===== src/rtl/hdr_emitter.sv =====
// rtl/hdr_emitter.sv - pops parsed headers from the output latch and streams them as beats
// Optional feature macro: HDR_EMIT_B2B_EN (pop the next header on the last-beat transfer)
`ifndef HDR_MAX_LEN
`define HDR_MAX_LEN 20
`endif
`ifndef NUM_PORTS
`define NUM_PORTS 4
`endif
`ifndef BYTE_BUS
`define BYTE_BUS 8
`endif

module hdr_emitter #(
  parameter int HDR_LEN    = `HDR_MAX_LEN,
  parameter int NUM_PORTS  = `NUM_PORTS,
  parameter int BEAT_BYTES = 8
) (
  input  logic                                clk,
  input  logic                                rst,
  input  logic                                empty_i,
  input  logic [HDR_LEN-1:0][`BYTE_BUS-1:0]   pkt_hdr_i,
  input  logic [NUM_PORTS-1:0]                out_port_i,
  output logic                                rd_o,
  output logic [8*BEAT_BYTES-1:0]             data_o,
  output logic [BEAT_BYTES-1:0]               keep_o,
  output logic [NUM_PORTS-1:0]                port_o,
  output logic                                sop_o,
  output logic                                eop_o,
  output logic                                valid_o,
  input  logic                                ready_i,
  output logic [31:0]                         pkt_cnt_o
);

  localparam int NBEATS     = (HDR_LEN + BEAT_BYTES - 1) / BEAT_BYTES;
  localparam int IDX_W      = $clog2(NBEATS);
  localparam int BEAT_W     = 8 * BEAT_BYTES;
  localparam int LAST_LANES = HDR_LEN - (NBEATS - 1) * BEAT_BYTES;
  localparam logic [IDX_W-1:0]      LAST_IDX  = IDX_W'(NBEATS - 1);
  localparam logic [BEAT_BYTES-1:0] LAST_KEEP = {BEAT_BYTES{1'b1}} >> (BEAT_BYTES - LAST_LANES);

  typedef enum logic {IDLE, SEND} state_t;

  state_t                             state_q, state_d;
  logic [IDX_W-1:0]                   idx_q;
  logic [HDR_LEN-1:0][`BYTE_BUS-1:0]  shadow_q;
  logic [NBEATS-1:0][BEAT_W-1:0]      beats;
  logic                               pop, send, xfer, last_xfer;

  assign send      = (state_q == SEND);
  assign xfer      = send && ready_i;
  assign last_xfer = xfer && (idx_q == LAST_IDX);

  always_comb begin
    state_d = state_q;
    pop     = 1'b0;
    case (state_q)
      IDLE: begin
        if (!empty_i) begin
          pop     = 1'b1;
          state_d = SEND;
        end
      end
      SEND: begin
        if (last_xfer) begin
`ifdef HDR_EMIT_B2B_EN
          if (!empty_i) pop = 1'b1;
          else          state_d = IDLE;
`else
          state_d = IDLE;
`endif
        end
      end
      default: state_d = IDLE;
    endcase
  end

  // The FSM sits in IDLE during reset, so the pop strobe must be gated explicitly.
  assign rd_o = pop & rst;

  always_ff @(posedge clk or negedge rst) begin
    if (!rst) begin
      state_q   <= IDLE;
      idx_q     <= '0;
      shadow_q  <= '0;
      port_o    <= '0;
      pkt_cnt_o <= '0;
    end else begin
      state_q <= state_d;
      if (pop) begin
        shadow_q <= pkt_hdr_i;
        port_o   <= out_port_i;
        idx_q    <= '0;
      end else if (last_xfer) begin
        idx_q <= '0;
      end else if (xfer) begin
        idx_q <= idx_q + 1'b1;
      end
      if (last_xfer) pkt_cnt_o <= pkt_cnt_o + 32'd1;
    end
  end

  // Zero-extending the shadow pads the tail lanes of the last beat with zeros.
  assign beats   = (NBEATS * BEAT_W)'(shadow_q);
  assign valid_o = send;
  assign data_o  = send ? beats[idx_q] : '0;
  assign keep_o  = !send ? '0 : ((idx_q == LAST_IDX) ? LAST_KEEP : {BEAT_BYTES{1'b1}});
  assign sop_o   = send && (idx_q == '0);
  assign eop_o   = send && (idx_q == LAST_IDX);

endmodule


===== config.mk =====
export PLATFORM = ihp-sg13g2
export DESIGN_NAME = hdr_emitter
export DESIGN_NICKNAME = d
export VERILOG_FILES = /design/src/rtl/hdr_emitter.sv
export SDC_FILE = /design/constraint.sdc
export NUM_CORES = 1
export LEC_CHECK = 0
export BUFFER_PORTS_ARGS = -buffer_cell sg13g2_buf_2
export CORE_ASPECT_RATIO = 1.4
export CORE_UTILIZATION = 30
export CTS_BUF_LIST = sg13g2_buf_8
export CTS_CLUSTER_DIAMETER = 50
export CTS_CLUSTER_SIZE = 4
export DETAILED_ROUTE_END_ITERATION = 6
export PLACE_DENSITY = 0.61
export RECOVER_POWER = 50
export SKIP_LAST_GASP = 1
export SLEW_MARGIN = 30
export SYNTH_ARGS = -nofsm -noshare
export SYNTH_HDL_FRONTEND = slang
export SYNTH_SLANG_ARGS = --single-unit

===== constraint.sdc =====
create_clock -name clk -period 2.1 [get_ports clk]
set_clock_uncertainty 0.15 [all_clocks]
set_input_delay 0.21 -clock clk [delete_from_list [all_inputs] [get_ports clk]]
set_output_delay 0.21 -clock clk [all_outputs]
set_load 0.02 [all_outputs]

==> reports/results.ini, run 1 <==
[worst_setup_path]
crit_arrival_ns=1.52
critPathRequiredTime_ns=1.74
critPathTopFamily=buffers and inverters
cp_cell_sequence=buf_2 -> buf_1 -> mux2_1 -> a22oi_1 -> nor2_1 -> buf_2
reg2reg_slack_ns=0.35
crit_slowest_cell=dfrbpq_1
worstPathMaxFanout=8
path_class=register to output pin
startpoint_type=register
cp.buffers_inverters=3
cp-end-kind=output pin
slowest_delay_ns=0.27
crit_top_cell=buf_2

[power]
power_mw=15.6
vdd_drop_max_mv=6.24
leakage_nw=2100
powerDensity_nw_per_um2=675

[outcome]
violations=max-fanout violations
run_status=finished with violations

[routing]
ant_nets=0
num_vias=7261
routed_wl_um=39400
avgViaCountPerCell=5.76
firstDrtPassIters=4
post-route-drc-count=0
wl_per_cell_um=31.2
initialDrtViolationCount=360

[sta]
rsz0062_at_grt=false
min_period_ns=1.88
relSlewSlack=0.812
fmax_mhz=531
finalHoldViolCount=0
worst_pin_slew_ns=0.471
setup_viol=0
drv_fanout=1
post-route-period-util=0.897
hold_ws_ns=0.0660
fin_setup_tns_ns=0
maxSlewViolCount=0

[worst_hold_path]
min_path_type=primary input to register

[floorplan]
row_count=72
design.portCount=280
die_h_um=311
die-area_sq_um=72300
start_util=0.305
core-area_sq_um=53600
n_tap_cell=0
die-width_um=232

[grt]
grt_antenna_before_repair=0
grt_usage=0.0717
grt.overflow.total=0
grt_pass1_vias=8006
grt_first_pass_wirelength_um=59400
grt_start_max_net_pins=17

[layout]
final_cell_mix=buf_2, dfrbpq_1, mux2_1, dlygate4sd3_1, buf_1
drive_above_1_share=0.247
final_common_cell=buf_2
final_cell_count_no_fill=1260
finish.utilization=0.430
fillerInstances=3108
syn2layout_area_growth_pct=41.0
nets=1423
n_antenna_cell=0

[synthesis]
netlist_area_sq_um=16300
synthesis.nets=870
yosysSeqAreaShare=0.597
avgSynthCellArea_sq_um=23.3
synth_ff_type=dfrbpq_1
yosys_warnings=1
synth_cell_types=24
synth-seq-cells=199
netlist_instances=702

[cts]
post-cts-setup-buffers=0
clockBufferDepth=3
numCtsBuffers=49
clk_pin_slew_ns=0.03
htreeDepth=5
cts-root-buf=buf_8
clk_latency_ns=0.31
cts_tree=done
clkSinkCount=199

[placed_design]
place_inst=1039
io_buffer_count=279
hpwlAfterDp_um=29400
gp_congestion=0.547

[flow_run]
drv_cap=0

[cell families (layout without fill, tap and decap cells)]
kind of cell / after synthesis / count (layout) / synth area share
buffers and inverters: 98 / 656 / 0.0456
xor gates and xnor gates: 32 / 32 / 0.0284
AOI/OAI and AO/OA: 67 / 67 / 0.0446
muxes: 196 / 196 / 0.218
DFF: 199 / 199 / 0.597
and+or+nand+nor: 110 / 110 / 0.0671
[sequential cells by signal, summed over array words and instances (netlist names)]
| register | count |
|---|---|
| beats | 160 |
| pkt_cnt_o | 32 |
| port_o | 4 |
| idx_q | 2 |
| valid_o | 1 |
[path summary, 6_finish.rpt]
kind                                from            end  depth (start not counted)
setup reg to reg                idx_q[1]  pkt_cnt_o[26]                          5
setup / recovery                idx_q[1]      data_o[0]                          6
max in group asynchronous            rst     beats[129]                          4
hold reg to reg            pkt_cnt_o[31]  pkt_cnt_o[31]                          1
hold / removal                   ready_i       idx_q[1]                          3
min in group asynchronous            rst     beats[145]                          2
[Yosys cell counts (10+ instances only)]
cell type  instances  area, sq um
buf_1             31          225
dfrbpq_1         199         9750
mux2_1           196         3560
and2_1            14          127
xnor2_1           15          218
buf_2             23          209
a22oi_1           64          694
inv_1             38          207
xor2_1            17          247
nand3_1           11         99.8
nand2_1           10         72.6
nor2_1            35          254
[stage by stage]
| stage | instance area, sq um | setup WS [ns] |
|---|---|---|
| after floorplan | 16300 | 0.766 |
| after global placement | 19300 | 0.418 |
| after detailed placement | 19300 | 0.383 |
| after CTS | 23200 | 0.00787 |
| after global routing | 23000 | 0.0107 |
| final | 23000 | 0.216 |
[layout make-up]
cell class,count,area (sq um),share of cell area
Clock inverter,7,38.1,0.00165
Inverter,38,207,0.00897
Sequential cell,199,9750,0.423
Clock buffer,49,1160,0.0501
Timing Repair Buffer,562,6050,0.263
Multi-Input combinational cell,405,5840,0.254
[report_power, final]
part           internal (mW)  switching [mW]  total, mW
clock                   1.72            1.07       2.80
sequential              7.34           0.558       7.90
combinational           2.48            2.39       4.87
total                   11.5            4.02       15.6
[worst register-to-register path, stage delays in order, from the launching register on]
cell and delay (ns):
dfrbpq_1 0.27, nor2b_1 0.27, nand3_1 0.37, buf_4 0.20, nor4_1 0.22, xor2_1 0.15
[what timing repair did]
item,in CTS,in global routing
endpoints found under the hold margin,165,0
gates resized for setup,0,2
hold buffers,165,0
endpoints found under the setup margin,0,11
[layer usage]
metal	track usage	up-vias	wire, um
Metal3	0.107	101	16600
Metal4	0.00144	0	695
Metal1	-	3752	-
Metal5	0	-	0
Metal2	0.186	3408	22100
(Power assumes the default switching activity.)
==> run 2: changes to the inputs <==
--- a/config.mk
+++ b/config.mk
@@ -8,12 +8,12 @@
 export BUFFER_PORTS_ARGS = -buffer_cell sg13g2_buf_2
 export CORE_ASPECT_RATIO = 1.4
 export CORE_UTILIZATION = 30
-export CTS_BUF_LIST = sg13g2_buf_8
+export CTS_BUF_LIST = sg13g2_buf_16
 export CTS_CLUSTER_DIAMETER = 50
 export CTS_CLUSTER_SIZE = 4
 export DETAILED_ROUTE_END_ITERATION = 6
-export PLACE_DENSITY = 0.61
-export RECOVER_POWER = 50
+export PLACE_DENSITY = 0.63
+export RECOVER_POWER = 25
 export SKIP_LAST_GASP = 1
 export SLEW_MARGIN = 30
 export SYNTH_ARGS = -nofsm -noshare
==> constraint.sdc (replaced) <==
create_clock -name clk -period 1.5 [get_ports clk]
set_clock_uncertainty 0.15 [all_clocks]
set_input_delay 0.15 -clock clk [delete_from_list [all_inputs] [get_ports clk]]
set_output_delay 0.15 -clock clk [all_outputs]
set_load 0.02 [all_outputs]
==> run 2 against run 1 <==
  * Largest power group unchanged
  * Global-route usage rose by 0.34 points
  * Critical endpoint is now data_o[35]
  * The run ends with max-fanout violations, negative setup slack unresolved
  * Sequential share of layout area shrank 3.9 points
  * Hold slack gained 0.027 ns
  * Critical path depth increased by 2
  * Worst setup slack got worse by 0.24 ns
  * First-iteration DRC count up 10%
  * Largest cell class unchanged
==> reports/results.ini, run 2 (synthesis results as in run 1) <==
[worst_setup_path]
cp-end-kind=output pin  ; unchanged
worstPathMaxFanout=8  ; unchanged
worst-path-stages=8  ; was 6
slowest_delay_ns=0.19  ; was 0.27 ns
cp.buffers_inverters=5  ; was 3
critPathTopFamily=buffers and inverters  ; unchanged
crit_top_cell=buf_8  ; was buf_2
r2r_cells=8  ; was 5
rr_startpoint=idx_q[0]  ; was idx_q[1]
cp_cell_sequence=nor2b_2 -> and2_1 -> buf_8 -> buf_1 -> buf_8 -> a22oi_1 -> inv_2 -> buf_8  ; was buf_2 -> buf_1 -> mux2_1 -> a22oi_1 -> nor2_1 -> buf_2
path_class=register to output pin  ; unchanged
crit_arrival_ns=1.23  ; was 1.52 ns
critPathRequiredTime_ns=1.20  ; was 1.74 ns
startpoint_type=register  ; unchanged
timing.rr.end=pkt_cnt_o[31]  ; was pkt_cnt_o[26]
crit_slowest_cell=dfrbpq_2  ; was dfrbpq_1
reg2reg_slack_ns=0.06  ; was 0.35 ns

[layout]
drive_above_1_share=0.334  ; was 0.247
final_cell_mix=buf_2, dfrbpq_1, mux2_1, dlygate4sd3_1, buf_1  ; unchanged
final_common_cell=buf_2  ; unchanged
syn2layout_area_growth_pct=55.3  ; was 41.0%
nets=1434  ; was 1423
final_cell_count_no_fill=1271  ; was 1260
largest_register_ffs=160  ; unchanged
n_antenna_cell=0  ; unchanged
fillerInstances=2848  ; was 3108

[routing]
initialDrtViolationCount=396  ; was 360
wl_metal2_um=23900  ; was 22100 um
routed_wl_um=41900  ; was 39400 um
firstDrtPassIters=4  ; unchanged
post-route-drc-count=0  ; unchanged
wl_per_cell_um=32.9  ; was 31.2 um
metal3_length_um=16800  ; was 16600 um
ant_nets=0  ; unchanged
avgViaCountPerCell=5.76  ; about the same
wl_metal4_um=1210  ; was 695 um
num_vias=7325  ; was 7261

[power]
powerDensity_nw_per_um2=1040  ; was 675 nW/um^2
vdd_drop_max_mv=13.4  ; was 6.24 mV
leakage_nw=2050  ; was 2100 nW

[outcome]
run_status=finished with violations  ; unchanged
violations=max-fanout violations, negative setup slack  ; was max-fanout violations

[cts]
clk_pin_slew_ns=0.02  ; was 0.03 ns
cts-root-buf=buf_16  ; was buf_8
clkSinkCount=199  ; unchanged
numCtsBuffers=49  ; unchanged
htreeDepth=5  ; unchanged
cts_tree=done  ; unchanged
clk_latency_ns=0.29  ; was 0.31 ns
clockBufferDepth=3  ; unchanged

[worst_hold_path]
min_from=empty_i  ; was ready_i
min_to=beats[88]  ; was idx_q[1]
worstHoldPathCells=4  ; was 3
min_path_type=primary input to register  ; unchanged

[floorplan]
start_util=0.305  ; unchanged
die_h_um=311  ; unchanged
core-area_sq_um=53600  ; unchanged
die-area_sq_um=72300  ; unchanged
die-width_um=232  ; unchanged
row_count=72  ; unchanged
n_tap_cell=0  ; unchanged
design.portCount=280  ; unchanged

[sta]
drv_fanout=1  ; unchanged
relSlewSlack=0.880  ; was 0.812
maxSlewViolCount=0  ; unchanged
min_period_ns=1.53
fmax_mhz=655
setup_viol=9  ; was 0
post-route-period-util=1.02
rsz0062_at_grt=true  ; was false
worst_pin_slew_ns=0.300  ; was 0.471 ns
setup_slack_ns=-0.0272  ; was 0.216 ns
finalHoldViolCount=0  ; unchanged
fin_setup_tns_ns=-0.107  ; was 0 ns

[grt]
grt.overflow.total=0  ; unchanged
grt_antenna_before_repair=0  ; unchanged
grt_start_max_net_pins=17  ; unchanged
grt_first_pass_wirelength_um=60800  ; was 59400 um
grt_usage=0.0751  ; was 0.0717
grt_pass1_vias=7955  ; was 8006

[placed_design]
gp_congestion=0.553  ; was 0.547
hpwlAfterDp_um=29900  ; was 29400 um
io_buffer_count=279  ; unchanged
place_inst=1040  ; was 1039

[flow_run]
drv_cap=0  ; unchanged

[run 2: changes by cell type in the layout (fill, tap and decap cells not counted), sizes merged]
cell / delta
buf: +10
dlygate4sd3: +1
[run 2: what timing repair did]
action / 4_1_cts / 5_1_grt
pin swaps: 22 / 19
gates resized for setup: 72 / 35
setup buffers: 5 / 6
setup endpoints to repair: 65 / 68
endpoints found under the hold margin: 169 / 0
hold buffers: 166 / 0
[run 2: through the flow]
step	setup slack (ns)	cell area [sq um]	total power, mW	hold slack [ns]	utilization
after detailed placement	0.0595	19600	18.0	0.120	0.365
final	-0.0272	25400	26.4	0.0932	0.474
after CTS	-0.0891	25200	26.0	0.0560	0.470
after floorplan	0.166	16300	15.2	0.0970	-
after global routing	-0.146	25400	27.5	0.0899	0.474
after global placement	0.132	19500	18.0	0.117	0.365
[run 2: report_power, final]
| group | total, mW | switching, mW | internal, mW |
|---|---|---|---|
| Sequential | 11.1 | 0.822 | 10.3 |
| Clock | 6.63 | 1.88 | 4.74 |
| Combinational | 8.66 | 3.72 | 4.94 |
| Total | 26.4 | 6.43 | 20.0 |
[run 2: per-layer routing]
metal | vias to the layer above | part of all wire | track usage
Metal5 | - | 0 | 0
Metal2 | 3398 | 0.57 | 0.201
Metal3 | 149 | 0.40 | 0.107
Metal4 | 0 | 0.029 | 0.00281
Metal1 | 3778 | - | -
[run 2: worst max-delay path by stage]
stage                         end  slack, ns      from
finish                 data_o[35]      -0.03  idx_q[0]
CTS                    data_o[48]      -0.09  idx_q[0]
global route           data_o[48]      -0.15  idx_q[0]
floorplan           pkt_cnt_o[14]       0.17   valid_o
detailed placement      data_o[4]       0.06  idx_q[0]
global placement        beats[74]       0.13   valid_o
[run 2: layout make-up]
type / instances / area (sq um) / share of cell area
Timing Repair Buffer: 573 / 7240 / 0.285
Sequential cell: 199 / 9750 / 0.384
Clock inverter: 7 / 38.1 / 0.00150
Inverter: 38 / 234 / 0.00922
Multi-Input combinational cell: 405 / 5890 / 0.232
Clock buffer: 49 / 2220 / 0.0876
[run 2: worst min-delay path, cell delays in order]
cell and delay, ns:
buf_2 0.05, nor2_1 0.06, buf_4 0.11, mux2_1 0.10
==> run 3: changes to the inputs <==
--- a/config.mk
+++ b/config.mk
@@ -6,6 +6,7 @@
 export NUM_CORES = 1
 export LEC_CHECK = 0
 export BUFFER_PORTS_ARGS = -buffer_cell sg13g2_buf_2
+export CAP_MARGIN = 30
 export CORE_ASPECT_RATIO = 1.4
 export CORE_UTILIZATION = 30
 export CTS_BUF_LIST = sg13g2_buf_16
@@ -14,6 +15,7 @@
 export DETAILED_ROUTE_END_ITERATION = 6
 export PLACE_DENSITY = 0.63
 export RECOVER_POWER = 25
+export REMOVE_ABC_BUFFERS = 1
 export SKIP_LAST_GASP = 1
 export SLEW_MARGIN = 30
 export SYNTH_ARGS = -nofsm -noshare
==> run 3 against run 2 <==
  * The run still ends with max-fanout violations, negative setup slack unresolved
  * Critical path depth rose by 1
  * Worst setup slack got worse by 0.083 ns
  * Fmax fell by 5.1%
  * Final cell count rose by 0.94%
  * Die area did not move
==> reports/results.ini, run 3 (synthesis results as in run 1) <==
[cts]
cts_tree=done  ; unchanged
cts-root-buf=buf_16  ; unchanged
clk_pin_slew_ns=0.02  ; about the same
clockBufferDepth=3  ; unchanged
htreeDepth=5  ; unchanged
clk_latency_ns=0.30  ; was 0.29 ns
clkSinkCount=199  ; unchanged
numCtsBuffers=49  ; unchanged

[placed_design]
place_area_sq_um=19600  ; about the same
hpwlAfterDp_um=30700  ; was 29900 um
gp_congestion=0.578  ; was 0.553
io_buffer_count=279  ; unchanged

[routing]
wl_metal2_um=23200  ; was 23900 um
num_vias=7351  ; was 7325
initialDrtViolationCount=276  ; was 396
firstDrtPassIters=4  ; unchanged
wl_per_cell_um=33.8  ; was 32.9 um
avgViaCountPerCell=5.73  ; was 5.76
wl_metal4_um=965  ; was 1210 um
ant_nets=0  ; unchanged
metal3_length_um=19100  ; was 16800 um
post-route-drc-count=0  ; unchanged
routed_wl_um=43300  ; was 41900 um

[floorplan]
die-area_sq_um=72300  ; unchanged
row_count=72  ; unchanged
die_h_um=311  ; unchanged
n_tap_cell=0  ; unchanged
die-width_um=232  ; unchanged
start_util=0.305  ; unchanged
core-area_sq_um=53600  ; unchanged
design.portCount=280  ; unchanged

[layout]
drive_above_1_share=0.334  ; about the same
nets=1446  ; was 1434
final_cell_mix=buf_2, dfrbpq_1, mux2_1, dlygate4sd3_1, buf_1  ; unchanged
final_common_cell=buf_2  ; unchanged
syn2layout_area_growth_pct=56.8  ; was 55.3%
fin_area_sq_um=25600  ; was 25400 sq um
largest_register_ffs=160  ; unchanged
n_antenna_cell=0  ; unchanged

[outcome]
violations=max-fanout violations, negative setup slack  ; unchanged
run_status=finished with violations  ; unchanged

[grt]
grt_antenna_before_repair=0  ; unchanged
grt_first_pass_wirelength_um=61900  ; was 60800 um
grt_usage=0.0761  ; was 0.0751
grt_start_max_net_pins=17  ; unchanged
grt_pass1_vias=8014  ; was 7955
grt.overflow.total=0  ; unchanged

[sta]
drv_fanout=1  ; unchanged
setup_slack_ns=-0.110  ; was -0.0272 ns
min_period_ns=1.61  ; was 1.53 ns
setup_viol=41  ; was 9
maxSlewViolCount=0  ; unchanged
worst_pin_slew_ns=0.281  ; was 0.300 ns
hold_ws_ns=0.130  ; was 0.0932 ns
rsz0062_at_grt=true  ; unchanged
relSlewSlack=0.888  ; was 0.880
fmax_mhz=621  ; was 655 MHz
post-route-period-util=1.07  ; was 1.02
finalHoldViolCount=0  ; unchanged

[power]
powerDensity_nw_per_um2=1040  ; about the same
leakage_nw=2040  ; was 2050 nW
power_mw=26.8  ; was 26.4 mW
vdd_drop_max_mv=13.0  ; was 13.4 mV

[flow_run]
drv_cap=0  ; unchanged

[worst_setup_path]
crit_arrival_ns=1.65  ; was 1.23 ns
cp-end-kind=register  ; was output pin
reg2reg_slack_ns=-0.01  ; was 0.06 ns
path_class=primary input to register  ; was register to output pin
worstPathMaxFanout=8  ; unchanged
critPathRequiredTime_ns=1.54  ; was 1.20 ns
startpoint_type=primary input  ; was register

[worst_hold_path]
min_path_type=register to register  ; was primary input to register

[run 3: cell types whose count changed in the layout (fill, tap and decap cells not counted), moves of 2 or more]
cell,delta
buf_8,+3
nor2_1,-3
nor2_2,+3
inv_1,+5
and2_1,-2
buf_2,-7
and2_2,+2
buf_16,+2
buf_1,+10
buf_4,+3
inv_2,-5
[run 3: final cells by class]
cell class | instances | area, sq um
fillers | 2838 | 27900
flip-flops and latches | 199 | 9750
repair buffers | 585 | 7470
multi-input cells | 405 | 5920
clock buffers | 49 | 2220
inverters | 38 | 225
clock inverters | 7 | 38.1
[run 3: worst max-delay path, cell delays in order]
cell and delay, ns:
dlygate4sd3_1 0.38, buf_2 0.09, nor2_1 0.09, buf_1 0.23, buf_8 0.15, buf_8 0.08
buf_1 0.19, buf_1 0.13, mux2_1 0.15
[run 3: worst paths after layout]
check | start | endpoint | cells past startpoint
worst max-delay path | empty_i | beats[73] | 9
worst min-delay path | pkt_cnt_o[31] | pkt_cnt_o[31] | 1
worst max register to register | valid_o | beats[73] | 7
worst min register to register | pkt_cnt_o[31] | pkt_cnt_o[31] | 1
max in group asynchronous | rst | beats[5] | 5
min in group asynchronous | rst | beats[156] | 2
[run 3: layer usage]
metal	share of wire	track usage
Metal4	0.022	0.00168
Metal3	0.44	0.121
Metal5	0	0
Metal2	0.54	0.189
[run 3: power by group]
group	internal, mW	switching, mW
registers	10.3	0.837
logic	5.13	3.84
clock network	4.75	1.91
[run 3: through the flow]
step,utilization,instances,TNS [ns],worst slack (ns)
2_1_floorplan,-,642,-874.79,-4.92
3_3_place_gp,0.366,1045,0,0.103
3_5_place_dp,0.367,1047,-0.816,-0.119
4_1_cts,0.468,1276,-0.878,-0.0506
5_1_grt,0.478,1283,-13.10,-0.257
6_report,0.478,1283,-1.15,-0.110
[run 3: timing repair]
action,in CTS,in global routing
pin swaps,10,26
endpoints found under the setup margin,60,77
setup buffers,6,9
hold endpoints to repair,169,0
hold buffers,167,0
gates resized for setup,52,64
